===== config.mk =====
export PLATFORM = asap7
export DESIGN_NAME = fb_arbiter_flat
export DESIGN_NICKNAME = d
export VERILOG_FILES = /design/src/rtl/fb_pkg.sv /design/src/rtl/fb_arbiter_if.sv /design/src/rtl/fb_wr_fifo.sv /design/src/rtl/fb_arbiter.sv /design/src/flat_wrapper.sv
export SDC_FILE = /design/constraint.sdc
export NUM_CORES = 1
export LEC_CHECK = 0
export BUFFER_PORTS_ARGS = -buffer_cell BUFx2_ASAP7_75t_R
export CORE_MARGIN = 1.2
export CORE_UTILIZATION = 53
export CORNER = TC
export DETAILED_ROUTE_END_ITERATION = 8
export GPL_TIMING_DRIVEN = 0
export PLACE_DENSITY = 0.87
export SLEW_MARGIN = 0
export SYNTH_ARGS = -nofsm -noshare
export SYNTH_HDL_FRONTEND = slang
export SYNTH_SLANG_ARGS = --single-unit

===== constraint.sdc =====
# times in ps, capacitances in fF
create_clock -name clk -period 280 [get_ports clk]
set_input_delay 0 -clock clk [delete_from_list [all_inputs] [get_ports clk]]
set_output_delay 0 -clock clk [all_outputs]
set_load 10 [all_outputs]

===== src/rtl/fb_pkg.sv =====
// Shared types and default widths for the framebuffer arbiter.
package fb_pkg;

  typedef enum logic [0:0] {
    StIdle  = 1'b0,
    StClear = 1'b1
  } fb_state_e;

  localparam int unsigned FB_ADDR_W      = 10;
  localparam int unsigned FB_DATA_W      = 4;
  localparam int unsigned FB_CLEAR_VALUE = 0;

endpackage


===== src/rtl/fb_arbiter_if.sv =====
// Host write bus, scan-out read port and RAM port of the framebuffer arbiter.
interface fb_arbiter_if
  import fb_pkg::*;
#(
  parameter int unsigned ADDR_W = FB_ADDR_W,
  parameter int unsigned DATA_W = FB_DATA_W
);
  logic              host_strobe;
  logic [ADDR_W-1:0] host_addr;
  logic [DATA_W-1:0] host_data;
  logic              vid_req;
  logic [ADDR_W-1:0] vid_addr;
  logic              vid_valid;
  logic [DATA_W-1:0] vid_data;
  logic [ADDR_W-1:0] ram_addr;
  logic [DATA_W-1:0] ram_din;
  logic              ram_we;
  logic [DATA_W-1:0] ram_dout;

  modport slave (
    input  host_strobe, host_addr, host_data, vid_req, vid_addr, ram_dout,
    output vid_valid, vid_data, ram_addr, ram_din, ram_we
  );

  modport master (
    output host_strobe, host_addr, host_data, vid_req, vid_addr, ram_dout,
    input  vid_valid, vid_data, ram_addr, ram_din, ram_we
  );
endinterface


===== src/rtl/fb_wr_fifo.sv =====
// Synchronous FIFO for queued host writes; a push into a full queue is accepted
// only when a pop happens in the same cycle.
module fb_wr_fifo #(
  parameter int unsigned DEPTH = 4,
  parameter int unsigned WIDTH = 14
) (
  input  logic                   clk,
  input  logic                   rst_n,
  input  logic                   push,
  input  logic                   pop,
  input  logic [WIDTH-1:0]       wdata,
  output logic [WIDTH-1:0]       rdata,
  output logic                   full,
  output logic                   empty,
  output logic [$clog2(DEPTH):0] level
);
  localparam int unsigned PTR_W = $clog2(DEPTH);

  logic [WIDTH-1:0] mem_q [DEPTH];
  logic [PTR_W-1:0] wr_ptr_q, rd_ptr_q;
  logic [PTR_W:0]   level_q;
  logic             do_push, do_pop;

  assign full    = (level_q == (PTR_W+1)'(DEPTH));
  assign empty   = (level_q == '0);
  assign do_pop  = pop & ~empty;
  assign do_push = push & (~full | do_pop);
  assign rdata   = mem_q[rd_ptr_q];
  assign level   = level_q;

  always_ff @(posedge clk or negedge rst_n) begin
    if (!rst_n) begin
      wr_ptr_q <= '0;
      rd_ptr_q <= '0;
      level_q  <= '0;
    end else begin
      if (do_push) wr_ptr_q <= wr_ptr_q + 1'b1;
      if (do_pop)  rd_ptr_q <= rd_ptr_q + 1'b1;
      unique case ({do_push, do_pop})
        2'b10:   level_q <= level_q + 1'b1;
        2'b01:   level_q <= level_q - 1'b1;
        default: level_q <= level_q;
      endcase
    end
  end

  always_ff @(posedge clk) begin
    if (do_push) mem_q[wr_ptr_q] <= wdata;
  end

endmodule


===== src/rtl/fb_arbiter.sv =====
// Framebuffer RAM arbiter: scan-out reads first, then the clear sequencer, then
// queued host writes, one RAM operation per cycle.
module fb_arbiter
  import fb_pkg::*;
#(
  parameter int unsigned ADDR_W      = FB_ADDR_W,
  parameter int unsigned DATA_W      = FB_DATA_W,
  parameter int unsigned FIFO_DEPTH  = 4,
  parameter int unsigned SYNC_STAGES = 2,
  parameter int unsigned CLEAR_VALUE = FB_CLEAR_VALUE
) (
  input  logic                        clk,
  input  logic                        rst_n,
  fb_arbiter_if.slave                 bus,
  input  logic                        clear_start,
  output logic                        clear_busy,
  output logic [$clog2(FIFO_DEPTH):0] fifo_level,
  output logic                        overflow,
  input  logic                        clr_overflow
);
  localparam int unsigned       ENT_W      = ADDR_W + DATA_W;
  localparam logic [DATA_W-1:0] CLEAR_WORD = DATA_W'(CLEAR_VALUE);
  localparam logic [ADDR_W-1:0] LAST_ADDR  = '1;

  logic [SYNC_STAGES-1:0] sync_q;
  logic                   strobe_prev_q;
  logic                   host_rise;

  always_ff @(posedge clk or negedge rst_n) begin
    if (!rst_n) begin
      sync_q        <= '0;
      strobe_prev_q <= 1'b0;
    end else begin
      sync_q        <= {sync_q[SYNC_STAGES-2:0], bus.host_strobe};
      strobe_prev_q <= sync_q[SYNC_STAGES-1];
    end
  end

  assign host_rise = sync_q[SYNC_STAGES-1] & ~strobe_prev_q;

  logic [ENT_W-1:0]  fifo_head;
  logic [ADDR_W-1:0] head_addr;
  logic [DATA_W-1:0] head_data;
  logic              fifo_full, fifo_empty, fifo_pop;

  fb_wr_fifo #(
    .DEPTH (FIFO_DEPTH),
    .WIDTH (ENT_W)
  ) u_wr_fifo (
    .clk   (clk),
    .rst_n (rst_n),
    .push  (host_rise),
    .pop   (fifo_pop),
    .wdata ({bus.host_addr, bus.host_data}),
    .rdata (fifo_head),
    .full  (fifo_full),
    .empty (fifo_empty),
    .level (fifo_level)
  );

  assign {head_addr, head_data} = fifo_head;

  fb_state_e         state_q;
  logic [ADDR_W-1:0] clr_ptr_q, addr_q;
  logic [DATA_W-1:0] din_q;
  logic              vid_valid_q, overflow_q, clr_step;
  logic [ADDR_W-1:0] ram_addr;
  logic [DATA_W-1:0] ram_din;
  logic              ram_we;

  // No RAM operation is issued while reset is held, so the port rests at its reset values.
  always_comb begin
    ram_we   = 1'b0;
    ram_addr = addr_q;
    ram_din  = din_q;
    fifo_pop = 1'b0;
    clr_step = 1'b0;
    if (!rst_n) begin
      ram_we = 1'b0;
    end else if (bus.vid_req) begin
      ram_addr = bus.vid_addr;
    end else if (state_q == StClear) begin
      ram_we   = 1'b1;
      ram_addr = clr_ptr_q;
      ram_din  = CLEAR_WORD;
      clr_step = 1'b1;
    end else if (!fifo_empty) begin
      ram_we   = 1'b1;
      ram_addr = head_addr;
      ram_din  = head_data;
      fifo_pop = 1'b1;
    end
  end

  always_ff @(posedge clk or negedge rst_n) begin
    if (!rst_n) begin
      state_q     <= StClear;
      clr_ptr_q   <= '0;
      addr_q      <= '0;
      din_q       <= '0;
      vid_valid_q <= 1'b0;
      overflow_q  <= 1'b0;
    end else begin
      vid_valid_q <= bus.vid_req;
      addr_q      <= ram_addr;
      din_q       <= ram_din;
      unique case (state_q)
        StIdle: begin
          if (clear_start) begin
            state_q   <= StClear;
            clr_ptr_q <= '0;
          end
        end
        StClear: begin
          if (clr_step) begin
            clr_ptr_q <= clr_ptr_q + 1'b1;
            if (clr_ptr_q == LAST_ADDR) state_q <= StIdle;
          end
        end
        default: state_q <= StIdle;
      endcase
      // A dropped push wins over a same-cycle clear request.
      if (host_rise && fifo_full && !fifo_pop) begin
        overflow_q <= 1'b1;
      end else if (clr_overflow) begin
        overflow_q <= 1'b0;
      end
    end
  end

  assign bus.ram_we    = ram_we;
  assign bus.ram_addr  = ram_addr;
  assign bus.ram_din   = ram_din;
  assign bus.vid_valid = vid_valid_q;
  assign bus.vid_data  = vid_valid_q ? bus.ram_dout : '0;
  assign clear_busy    = (state_q == StClear);
  assign overflow      = overflow_q;

endmodule


===== src/flat_wrapper.sv =====
// flat-port wrapper written by rule: the top's interface ports become plain ports
module fb_arbiter_flat import fb_pkg::*;
#(
  parameter int unsigned ADDR_W      = FB_ADDR_W,
  parameter int unsigned DATA_W      = FB_DATA_W,
  parameter int unsigned FIFO_DEPTH  = 4,
  parameter int unsigned SYNC_STAGES = 2,
  parameter int unsigned CLEAR_VALUE = FB_CLEAR_VALUE
)
  (clk, rst_n, clear_start, clear_busy, fifo_level, overflow, clr_overflow, bus_host_strobe, bus_host_addr, bus_host_data, bus_vid_req, bus_vid_addr, bus_ram_dout, bus_vid_valid, bus_vid_data, bus_ram_addr, bus_ram_din, bus_ram_we);
  fb_arbiter_if #(.ADDR_W(ADDR_W), .DATA_W(DATA_W)) bus_i ();
  input  logic clk;
  input  logic rst_n;
  input  logic clear_start;
  output logic clear_busy;
  output logic [$clog2(FIFO_DEPTH):0] fifo_level;
  output logic overflow;
  input  logic clr_overflow;
  input wire logic [$bits(bus_i.host_strobe)-1:0] bus_host_strobe;
  input wire logic [$bits(bus_i.host_addr)-1:0] bus_host_addr;
  input wire logic [$bits(bus_i.host_data)-1:0] bus_host_data;
  input wire logic [$bits(bus_i.vid_req)-1:0] bus_vid_req;
  input wire logic [$bits(bus_i.vid_addr)-1:0] bus_vid_addr;
  input wire logic [$bits(bus_i.ram_dout)-1:0] bus_ram_dout;
  output wire logic [$bits(bus_i.vid_valid)-1:0] bus_vid_valid;
  output wire logic [$bits(bus_i.vid_data)-1:0] bus_vid_data;
  output wire logic [$bits(bus_i.ram_addr)-1:0] bus_ram_addr;
  output wire logic [$bits(bus_i.ram_din)-1:0] bus_ram_din;
  output wire logic [$bits(bus_i.ram_we)-1:0] bus_ram_we;
  assign bus_i.host_strobe = bus_host_strobe;
  assign bus_i.host_addr = bus_host_addr;
  assign bus_i.host_data = bus_host_data;
  assign bus_i.vid_req = bus_vid_req;
  assign bus_i.vid_addr = bus_vid_addr;
  assign bus_i.ram_dout = bus_ram_dout;
  assign bus_vid_valid = bus_i.vid_valid;
  assign bus_vid_data = bus_i.vid_data;
  assign bus_ram_addr = bus_i.ram_addr;
  assign bus_ram_din = bus_i.ram_din;
  assign bus_ram_we = bus_i.ram_we;
  fb_arbiter #(.ADDR_W(ADDR_W), .DATA_W(DATA_W), .FIFO_DEPTH(FIFO_DEPTH), .SYNC_STAGES(SYNC_STAGES), .CLEAR_VALUE(CLEAR_VALUE)) u_core (.clk(clk), .rst_n(rst_n), .bus(bus_i), .clear_start(clear_start), .clear_busy(clear_busy), .fifo_level(fifo_level), .overflow(overflow), .clr_overflow(clr_overflow));
endmodule

==> results of run 1 <==
## area by class of cell
| class | instances | area share (%) |
|---|---|---|
| flip-flops and latches | 93 | 33.7 |
| multi-input cells | 300 | 34.1 |
| plain buffers | 31 | 4.34 |
| repair buffers | 180 | 16.8 |
| well taps | 82 | 2.66 |
| inverters | 92 | 4.53 |
| tie cells | 37 | 1.80 |
| clock inverters | 3 | 0.340 |
| clock buffers | 13 | 1.75 |
## cells in the final DEF (no fill, tap or decap), types with 3 or more instances in the layout
cell type	synthesis	final
TIEHIx1	1	37
BUFx12f	0	5
DFFHQNx1	56	56
DFFASRHQNx1	37	37
OAI21x1	4	4
BUFx6f	2	28
INVx5	0	3
AO32x1	5	5
BUFx4f	3	5
BUFx2	22	145
NOR2x1	7	7
AO21x1	45	44
BUFx4	0	10
OR3x1	20	19
BUFx3	5	28
AND2x2	10	10
NAND2x1	61	59
OR4x1	3	3
AO22x1	10	10
XNOR2x2	8	8
OA222x2	10	10
INVx2	0	4
INVx1	92	88
OA211x2	25	25
AND3x1	33	32
OA21x2	49	49
## per-stage QoR
stage | hold slack, ps | setup TNS, ps | power [uW] | instances | setup WS (ps)
floorplan | -26.7 | -2.27 | 1310 | 554 | -0.567
global placement | 5.62 | -3232 | 1400 | 694 | -59.6
detailed placement | 5.53 | -3573 | 1410 | 694 | -66.2
CTS | 1.19 | -1261 | 1720 | 816 | -75.8
global route | 1.94 | -1574 | 1820 | 831 | -84.8
finish | 3.30 | -1364 | 1770 | 831 | -78.9
## power breakdown
| group | switching, uW | internal, uW | leakage, uW |
|---|---|---|---|
| Combinational | 379 | 418 | 0.0550 |
| Sequential | 105 | 623 | 0.0192 |
| Clock | 137 | 110 | 0.00238 |
## worst max path at each step
stage | depth (start not counted) | end | slack (ps) | start
6_report | 7 | bus_ram_addr[4] | -79 | u_core.u_wr_fifo.rd_ptr_q[1]
5_1_grt | 8 | bus_ram_addr[5] | -85 | u_core.u_wr_fifo.rd_ptr_q[0]
4_1_cts | 6 | bus_ram_addr[8] | -76 | u_core.u_wr_fifo.rd_ptr_q[0]
3_5_place_dp | 9 | u_core.u_wr_fifo.mem_q[1][8] | -66 | rst_n
3_3_place_gp | 9 | u_core.u_wr_fifo.mem_q[1][11] | -60 | rst_n
2_1_floorplan | 5 | u_core.din_q[0] | -0.6 | u_core.u_wr_fifo.rd_ptr_q[0]
## sequential cells by signal, summed over array words and instances (netlist names)
register	cells
u_core.u_wr_fifo.rd_ptr_q	2
u_core.overflow	1
u_core.u_wr_fifo.mem_q	56
u_core.bus.vid_valid	1
u_core.addr_q	10
u_core.sync_q	2
u_core.u_wr_fifo.wr_ptr_q	2
u_core.strobe_prev_q	1
u_core.clear_busy	1
u_core.u_wr_fifo.level	3
u_core.clr_ptr_q	10
u_core.din_q	4
## timing repair
action	in CTS	in global routing
setup endpoints to repair	56	63
hold buffers	90	0
setup buffers	16	10
resized for setup	44	55
pin swaps	6	10
hold endpoints to repair	113	0
gates cloned	0	6
## cell families after synthesis
family	Yosys count	share of synthesized area, %
AOI/OAI and AO/OA	152	24.7
and+or+nand+nor	140	18.4
buffers and inverters	124	9.93
DFF	93	45.0
xor gates and xnor gates	8	1.90
other	1	0.0648
## metal layers
| metal | wire length, um | vias up |
|---|---|---|
| M7 | 0 | - |
| M3 | 856 | 428 |
| M1 | - | 2143 |
| M2 | 552 | 3009 |
| M5 | 52 | 0 |
| M6 | 0 | 0 |
| M4 | 201 | 49 |
## worst max-delay path, delay by kind of cell, from the launching register on
family / cells / cell delay (ps)
AO/OA/AOI/OAI: 3 / 102
flip-flops: 1 / 76
AND/OR/NAND/NOR: 1 / 35
buffers and inverters: 3 / 77
==> flow_metrics.tcl, run 1 <==
set metrics [dict create \
    clk_latency_ps 67 \
    m4_usage_pct 1.86 \
    cts_root_buffer "BUFx4" \
    yosys-top-cells-area "DFFHQNx1 24%, DFFASRHQNx1 21%, NAND2x1 7.9%" \
    yosysMostFrequentCell "INVx1" \
    yosysTopAreaCell "DFFHQNx1" \
    avgRoutedWirePerCell_um 2.00 \
    end_kind "output pin" \
    grt-ovfl-total 0 \
    grt_max_degree 38 \
    skew_ps 4.69 \
    cts_tree "done" \
    clock.fmax_ghz 2.79 \
    relSlewSlack_pct 46.5 \
    fin_util_pct 72.4 \
    ff2ff_setup_slack_ps -24 \
    power.density_nw_per_um2 19700 \
    design_area_um2 90.0 \
    vias 5629 \
    place_congestion 0.579 \
    min_period_over_period_pct 128 \
    syn_inst 518 \
    timing.final.ws_setup_ps -78.9 \
    grt_pass1_wl_um 2500 \
    cts_made_buffers 9 \
    yosys_warnings 1 \
    r2r-start "u_core.clear_busy" \
    core_um2 124 \
    final_max_slew_viol_count 0 \
    wirelength_um 1660 \
    synth_top_cell_area_share_pct 24.2 \
    crit_slowest_cell "DFFASRHQNx1" \
    rsz0062_at_grt "yes" \
    violations "setup timing" \
    drv_cap 0 \
    syn-cell-area_um2 67.5 \
    cts_sinks 93 \
    firstDrtPassIters 4 \
    rr_endpoint "u_core.u_wr_fifo.mem_q[0][3]" \
    start_kind "register" \
    synth_commonest_cells "92 x INVx1, 61 x NAND2x1, 56 x DFFHQNx1" \
    drt_iter0_drc 116 \
    p_leak_uw 0.0765 \
    async_flop_share_pct 39.8 \
    outcome "finished with violations" \
    critPathKind "register to output pin" \
    rows 41 \
    register_area_um2 30.4 \
    m2_usage_pct 22.5 \
    diodes 0 \
    rr_worst_depth 7 \
    grt_pass1_vias 5126 \
    post_synth_num_cell_types 30 \
    area_growth_pct 33.3 \
    ys_ff_latch 93 \
    route.detailed.drc 0 \
    path_max_fanout 5 \
    arrival_ps 359 \
    syn_avg_cell_area_um2 0.130 \
    critPathRequiredTime_ps 280 \
    avgViaCountPerCell 6.77 \
    htree_levels 3 \
    postRouteAntennaNets 0 \
    initial_core_util_pct 54.3 \
    hold_viol_final 0 \
    crit_top_cell "BUFx6f" \
    drive_above_1_share_pct 45.9 \
    cts.clk_slew.worst_paths_ps 28 \
    yosysSeqAreaShare_pct 45.0 \
    track_usage_pct 10.2 \
    cts_max_path_buffers 2 \
    hold_depth 6 \
    chipHeight_um 13.7 \
    max-vdd-ir-drop_mv 12.2 \
    die_w_um 13.7 \
    portBuffers 58 \
    min_to "u_core.overflow" \
    grt_use_m3_pct 22.1 \
    fin_nets 778 \
    die_area_um2 187 \
    worstMarginPinSlew_ps 171 \
    multi_input_area_um2 30.7 \
    fill_cells 523 \
    worstHoldPathType "input port to register" \
    min_period_ps 359 \
    crit_chain "BUFx3 -> BUFx6f -> OA211x2 -> OR3x1 -> AO22x1 -> OA222x2 -> BUFx6f" \
    postPlaceCellArea_um2 75.8 \
    setup_viol 35 \
    slowest_delay_ps 76 \
    synth_ff_type "DFFHQNx1" \
    grt_busiest_layer "M2" \
    dp_hpwl_um 1070 \
    min-delay-start "clr_overflow" \
    ioPinCount 59 \
]
(Power assumes the default switching activity.)
==> inputs of run 2 (changes only) <==
--- a/config.mk
+++ b/config.mk
@@ -5,13 +5,14 @@
 export SDC_FILE = /design/constraint.sdc
 export NUM_CORES = 1
 export LEC_CHECK = 0
-export BUFFER_PORTS_ARGS = -buffer_cell BUFx2_ASAP7_75t_R
+export BUFFER_PORTS_ARGS = -buffer_cell BUFx4_ASAP7_75t_R
+export CAP_MARGIN = 20
 export CORE_MARGIN = 1.2
-export CORE_UTILIZATION = 53
+export CORE_UTILIZATION = 35
 export CORNER = TC
 export DETAILED_ROUTE_END_ITERATION = 8
 export GPL_TIMING_DRIVEN = 0
-export PLACE_DENSITY = 0.87
+export PLACE_DENSITY = 0.65
 export SLEW_MARGIN = 0
 export SYNTH_ARGS = -nofsm -noshare
 export SYNTH_HDL_FRONTEND = slang
==> run 2 against run 1 <==
Effect of this change: maximum frequency rose by 1.7%; sequential share of layout area decreased by 0.56 points; total power grew 2.1%; combinational power is essentially flat; cell count is 0.36% higher; the run ends with hold timing, setup timing unresolved; global-route usage down 2.9 points; first-iteration DRC count up 28%; via count decreased by 6.1%; worst hold slack worse by 4.6 ps; flip-flop and latch count did not move; critical path depth grew 2; sequential power about the same.
==> flow_metrics.tcl, run 2 (synthesis results as in run 1) <==
set metrics [dict create \
    p_leak_uw 0.0800 \
    place_inst 712 \
    grt_max_degree 38 \
    timing.final.ws_setup_ps -72.8 \
    violations "hold timing, setup timing" \
    clk_latency_ps 67 \
    end_kind "output pin" \
    die_w_um 16.3 \
    design_area_um2 91.6 \
    dp_hpwl_um 1100 \
    critPathRequiredTime_ps 280 \
    p_seq_share_pct 40.1 \
    rows 50 \
    max-vdd-ir-drop_mv 5.20 \
    ioPinCount 59 \
    largest_reg_flops 56 \
    holdWs_ps -1.26 \
    cts_tree "done" \
    top_layer_used "M5" \
    grt_pass1_wl_um 2490 \
    worstHoldPathType "input port to async pin" \
    diodes 0 \
    clock.fmax_ghz 2.83 \
    comb_power_share_pct 44.0 \
    critPathKind "register to output pin" \
    m2_length_um 604 \
    cts_made_buffers 9 \
    final_common_cell "BUFx2" \
    portBuffers 58 \
    wirelength_um 1570 \
    initial_core_util_pct 36.2 \
    drt_iter0_drc 149 \
    m4_length_um 136 \
    postRouteAntennaNets 0 \
    top_register "u_core.u_wr_fifo.mem_q" \
    postPlaceCellArea_um2 78.0 \
    worstMarginPinSlew_ps 170 \
    cts.clk_slew.worst_paths_ps 30 \
    largestRegisters "u_core.u_wr_fifo.mem_q: 56 flops, u_core.addr_q: 10 flops, u_core.clr_ptr_q: 10 flops" \
    firstDrtPassIters 4 \
    vias 5285 \
    skew_ps 5.05 \
    avgViaCountPerCell 6.34 \
    cts_sinks 93 \
    ff2ff_setup_slack_ps -19 \
    cts_root_buffer "BUFx4" \
    htree_levels 3 \
    area_growth_pct 35.6 \
    die_area_um2 265 \
    fin_nets 763 \
    cts_max_path_buffers 2 \
    fin_util_pct 49.1 \
    p_int_uw 1190 \
    arrival_ps 353 \
    m3_length_um 783 \
    track_usage_pct 7.30 \
    min_period_over_period_pct 126 \
    final_max_slew_viol_count 0 \
    chipHeight_um 16.3 \
    outcome "finished with violations" \
    core_um2 187 \
    place_congestion 0.574 \
    power.density_nw_per_um2 19800 \
    drv_cap 0 \
    grt-ovfl-total 0 \
    min_period_ps 353 \
    avgRoutedWirePerCell_um 1.88 \
    setup_viol 35 \
    relSlewSlack_pct 46.9 \
    grt_pass1_vias 5117 \
    swShare_pct 34.1 \
    rsz0062_at_grt "yes" \
    drive_above_1_share_pct 45.1 \
    switchingPower_uw 617 \
    path_max_fanout 5 \
    start_kind "register" \
    fin_cells 834 \
    hold_viol_final 4 \
    route.detailed.drc 0 \
    fill_cells 911 \
    power_frac_clock_pct 15.9 \
    final_cell_mix "92 x BUFx2, 89 x INVx1, 58 x NAND2x1" \
]
[run 2: path summary, 6_finish.rpt]
| kind | from | to | cells past startpoint |
|---|---|---|---|
| max in group asynchronous | rst_n | u_core.clear_busy | 3 |
| worst min-delay path | rst_n | u_core.din_q[3] | 3 |
| worst max-delay path | u_core.u_wr_fifo.rd_ptr_q[0] | bus_ram_addr[7] | 9 |
| worst min register to register | u_core.sync_q[0] | u_core.sync_q[1] | 1 |
| worst max register to register | u_core.clear_busy | u_core.u_wr_fifo.mem_q[0][2] | 7 |
| min in group clk | bus_vid_addr[2] | u_core.addr_q[2] | 4 |
[run 2: final cells by class]
| type | count | area [um2] | area share [%] |
|---|---|---|---|
| clock inverters | 2 | 0.219 | 0.239 |
| multi-input cells | 300 | 30.9 | 33.8 |
| inverters | 92 | 4.07 | 4.44 |
| plain buffers | 29 | 3.73 | 4.08 |
| flip-flops and latches | 93 | 30.4 | 33.2 |
| repair buffers | 167 | 15.6 | 17.1 |
| tie cells | 37 | 1.62 | 1.77 |
| well taps | 100 | 2.92 | 3.18 |
| clock buffers | 14 | 2.10 | 2.29 |
[run 2: per-stage QoR]
stage               TNS [ps]  power (uW)  worst slack, ps
floorplan              -2.27        1310           -0.567
global placement       -1879        1420            -43.4
detailed placement     -2008        1430            -49.0
CTS                    -1063        1790            -74.4
global route           -1473        1870            -82.6
finish                 -1186        1810            -72.8
[run 2: worst max-delay path, cell delays in order (launching register included)]
cell and delay (ps):
DFFASRHQNx1 62, BUFx6f 23, BUFx12f 19, BUFx6f 18, NAND2x1 8, OA211x2 36, OR3x1 31, AO22x1 28
OA222x2 35, BUFx6f 24
[run 2: timing repair]
action                                  4_1_cts  5_1_grt
setup buffers                                17        8
endpoints found under the setup margin       53       70
gates cloned                                  3        1
resized for setup                            71       20
endpoints found under the hold margin       112        5
hold buffers                                 77        3
pin swaps                                     4       17
[run 2: per-layer routing]
layer | vias up | global-route usage, %
M1 | 2113 | -
M6 | 0 | 0
M2 | 2849 | 16.3
M3 | 287 | 15.2
M5 | 0 | 1.82
M7 | - | 0
M4 | 36 | 1.96
[run 2: power by group through the flow]
stage	Clock (uW)	Combinational, uW	Sequential [uW]
6_report	289	796	726
5_1_grt	301	831	735
4_1_cts	291	773	726
3_5_place_dp	0	685	746
3_3_place_gp	0	679	743
2_1_floorplan	0	576	734
==> inputs of run 3 (changes only) <==
--- a/config.mk
+++ b/config.mk
@@ -7,12 +7,14 @@
 export LEC_CHECK = 0
 export BUFFER_PORTS_ARGS = -buffer_cell BUFx4_ASAP7_75t_R
 export CAP_MARGIN = 20
+export CELL_PAD_IN_SITES_DETAIL_PLACEMENT = 1
+export CELL_PAD_IN_SITES_GLOBAL_PLACEMENT = 1
 export CORE_MARGIN = 1.2
 export CORE_UTILIZATION = 35
 export CORNER = TC
 export DETAILED_ROUTE_END_ITERATION = 8
 export GPL_TIMING_DRIVEN = 0
-export PLACE_DENSITY = 0.65
+export PLACE_DENSITY = 0.74
 export SLEW_MARGIN = 0
 export SYNTH_ARGS = -nofsm -noshare
 export SYNTH_HDL_FRONTEND = slang
==> constraint.sdc (replaced) <==
# times in ps, capacitances in fF
create_clock -name clk -period 380 [get_ports clk]
set_input_delay 0 -clock clk [delete_from_list [all_inputs] [get_ports clk]]
set_output_delay 0 -clock clk [all_outputs]
set_load 10 [all_outputs]
==> run 3 against run 2 <==
Effect of this change: the flow now finishes without violations; critical endpoint unchanged; flip-flop and latch count stayed put; sequential power shrank 26%; highest routed layer unchanged; combinational power decreased by 29%; register-to-register slack improved by 56 ps; largest power group unchanged; core utilization decreased by 2.3 points; sequential share of layout area increased by 1.6 points; wire length rose by 11%; worst hold slack better by 1.7 ps; critical path type unchanged; global-route usage is 0.76 points higher.
==> flow_metrics.tcl, run 3 (synthesis results as in run 1) <==
set metrics [dict create \
    outcome "finished clean" \
    place_congestion 0.554 \
    relSlewSlack_pct 47.4 \
    final_common_cell "BUFx2" \
    postRouteAntennaNets 0 \
    cts.clk_slew.worst_paths_ps 29 \
    m3_length_um 864 \
    core_um2 187 \
    max-vdd-ir-drop_mv 3.25 \
    final_cell_mix "117 x BUFx2, 92 x INVx1, 64 x BUFx4" \
    area_growth_pct 29.3 \
    top_register "u_core.u_wr_fifo.mem_q" \
    drv_cap 0 \
    p_int_uw 806 \
    end_kind "output pin" \
    arrival_ps 366 \
    path_max_fanout 11 \
    min_period_over_period_pct 96.3 \
    power_frac_clock_pct 12.5 \
    m4_length_um 134 \
    grt_pass1_vias 5234 \
    fin_nets 759 \
    slowest_delay_ps 67 \
    clk_latency_ps 68 \
    comb_power_share_pct 45.0 \
    die_w_um 16.3 \
    crit_chain "BUFx3 -> BUFx3 -> OA211x2 -> OR3x1 -> AO22x1 -> OA222x2 -> BUFx4" \
    cts_made_buffers 9 \
    worstMarginPinSlew_ps 168 \
    drive_above_1_share_pct 43.4 \
    min_period_ps 366 \
    cts_max_path_buffers 2 \
    power.density_nw_per_um2 14400 \
    worstHoldPathType "input port to async pin" \
    htree_levels 3 \
    wirelength_um 1740 \
    largestRegisters "u_core.u_wr_fifo.mem_q: 56 flops, u_core.addr_q: 10 flops, u_core.clr_ptr_q: 10 flops" \
    largest_reg_flops 56 \
    critPathRequiredTime_ps 380 \
    cts_tree "done" \
    rows 50 \
    start_kind "register" \
    cts_sinks 93 \
    vias 5427 \
    p_leak_uw 0.0694 \
    p_seq_share_pct 42.4 \
    crit_top_cell "BUFx3" \
    route.detailed.drc 0 \
    critPathKind "register to output pin" \
    m2_length_um 708 \
    fill_cells 1281 \
    grt-ovfl-total 0 \
    portBuffers 58 \
    firstDrtPassIters 5 \
    final_max_slew_viol_count 0 \
    chipHeight_um 16.3 \
    swShare_pct 36.0 \
    cts_root_buffer "BUFx4" \
    rsz0062_at_grt "no" \
    diodes 0 \
    initial_core_util_pct 36.2 \
    avgRoutedWirePerCell_um 2.10 \
    skew_ps 6.04 \
    ioPinCount 59 \
    drt_iter0_drc 80 \
    avgViaCountPerCell 6.54 \
    fin_util_pct 46.8 \
    grt_max_degree 38 \
    setup_viol 0 \
    hold_viol_final 0 \
    dp_hpwl_um 1180 \
    fin_tns_setup_ps 0 \
    switchingPower_uw 454 \
    crit_slowest_cell "DFFASRHQNx1" \
    track_usage_pct 8.05 \
    grt_pass1_wl_um 2700 \
    die_area_um2 265 \
    clock.fmax_ghz 2.73 \
]
[run 3: critical path: cells and delay by family, from the launching register on]
family / cells / cell delay [ps]
buffers and inverters: 3 / 96
and+or+nand+nor: 1 / 32
AOI/OAI and AO/OA: 3 / 100
DFF: 1 / 67
[run 3: path summary, 6_finish.rpt]
check	from	end	slack (ps)	cells after the start
hold / removal	rst_n	u_core.addr_q[0]	0.4	3
setup / recovery	u_core.u_wr_fifo.rd_ptr_q[1]	bus_ram_addr[7]	14	7
setup reg to reg	u_core.clear_busy	u_core.u_wr_fifo.mem_q[3][9]	37	7
min in group clk	bus_vid_addr[8]	u_core.addr_q[8]	5	4
hold reg to reg	u_core.sync_q[0]	u_core.sync_q[1]	47	1
max in group asynchronous	rst_n	u_core.clear_busy	308	3
[run 3: layout make-up]
cell class | instances | area (um2) | area share, %
tie cells | 37 | 1.62 | 1.85
inverters | 92 | 4.02 | 4.61
flip-flops and latches | 93 | 30.4 | 34.8
plain buffers | 30 | 2.67 | 3.06
clock buffers | 11 | 1.06 | 1.22
clock inverters | 5 | 0.437 | 0.501
well taps | 100 | 2.92 | 3.34
repair buffers | 162 | 13.7 | 15.7
multi-input cells | 300 | 30.5 | 35.0
[run 3: what timing repair did]
item | 4_1_cts | 5_1_grt
setup buffers | 3 | 1
hold buffers | 93 | 7
resized for setup | 1 | 10
cloned | 0 | 0
pin swaps | 0 | 1
setup endpoints to repair | 9 | 13
endpoints found under the hold margin | 112 | 8
[run 3: power by group through the flow]
stage | Clock, uW | Sequential [uW] | Combinational (uW)
4_1_cts | 161 | 538 | 553
3_5_place_dp | 0 | 550 | 509
5_1_grt | 171 | 542 | 593
6_report | 158 | 535 | 568
3_3_place_gp | 0 | 547 | 503
2_1_floorplan | 0 | 540 | 424
[run 3: routing by layer]
metal	global-route usage (%)	share of wire, %
M2	18.2	41
M3	17.2	50
M4	1.76	7.7
M5	1.77	1.8
M6	0	0
M7	0	0
[run 3: stage by stage]
step / hold slack, ps / worst slack [ps] / total power [uW] / cell area [um2] / cells
finish: 0.397 / 14.2 / 1260 / 87.3 / 830
CTS: 0.108 / 4.72 / 1250 / 86.4 / 823
global route: 1.00 / 2.13 / 1310 / 87.3 / 830
global placement: 12.6 / 58.0 / 1050 / 77.9 / 712
floorplan: -26.7 / 94.2 / 964 / 69.1 / 554
detailed placement: 12.6 / 56.5 / 1060 / 77.9 / 712
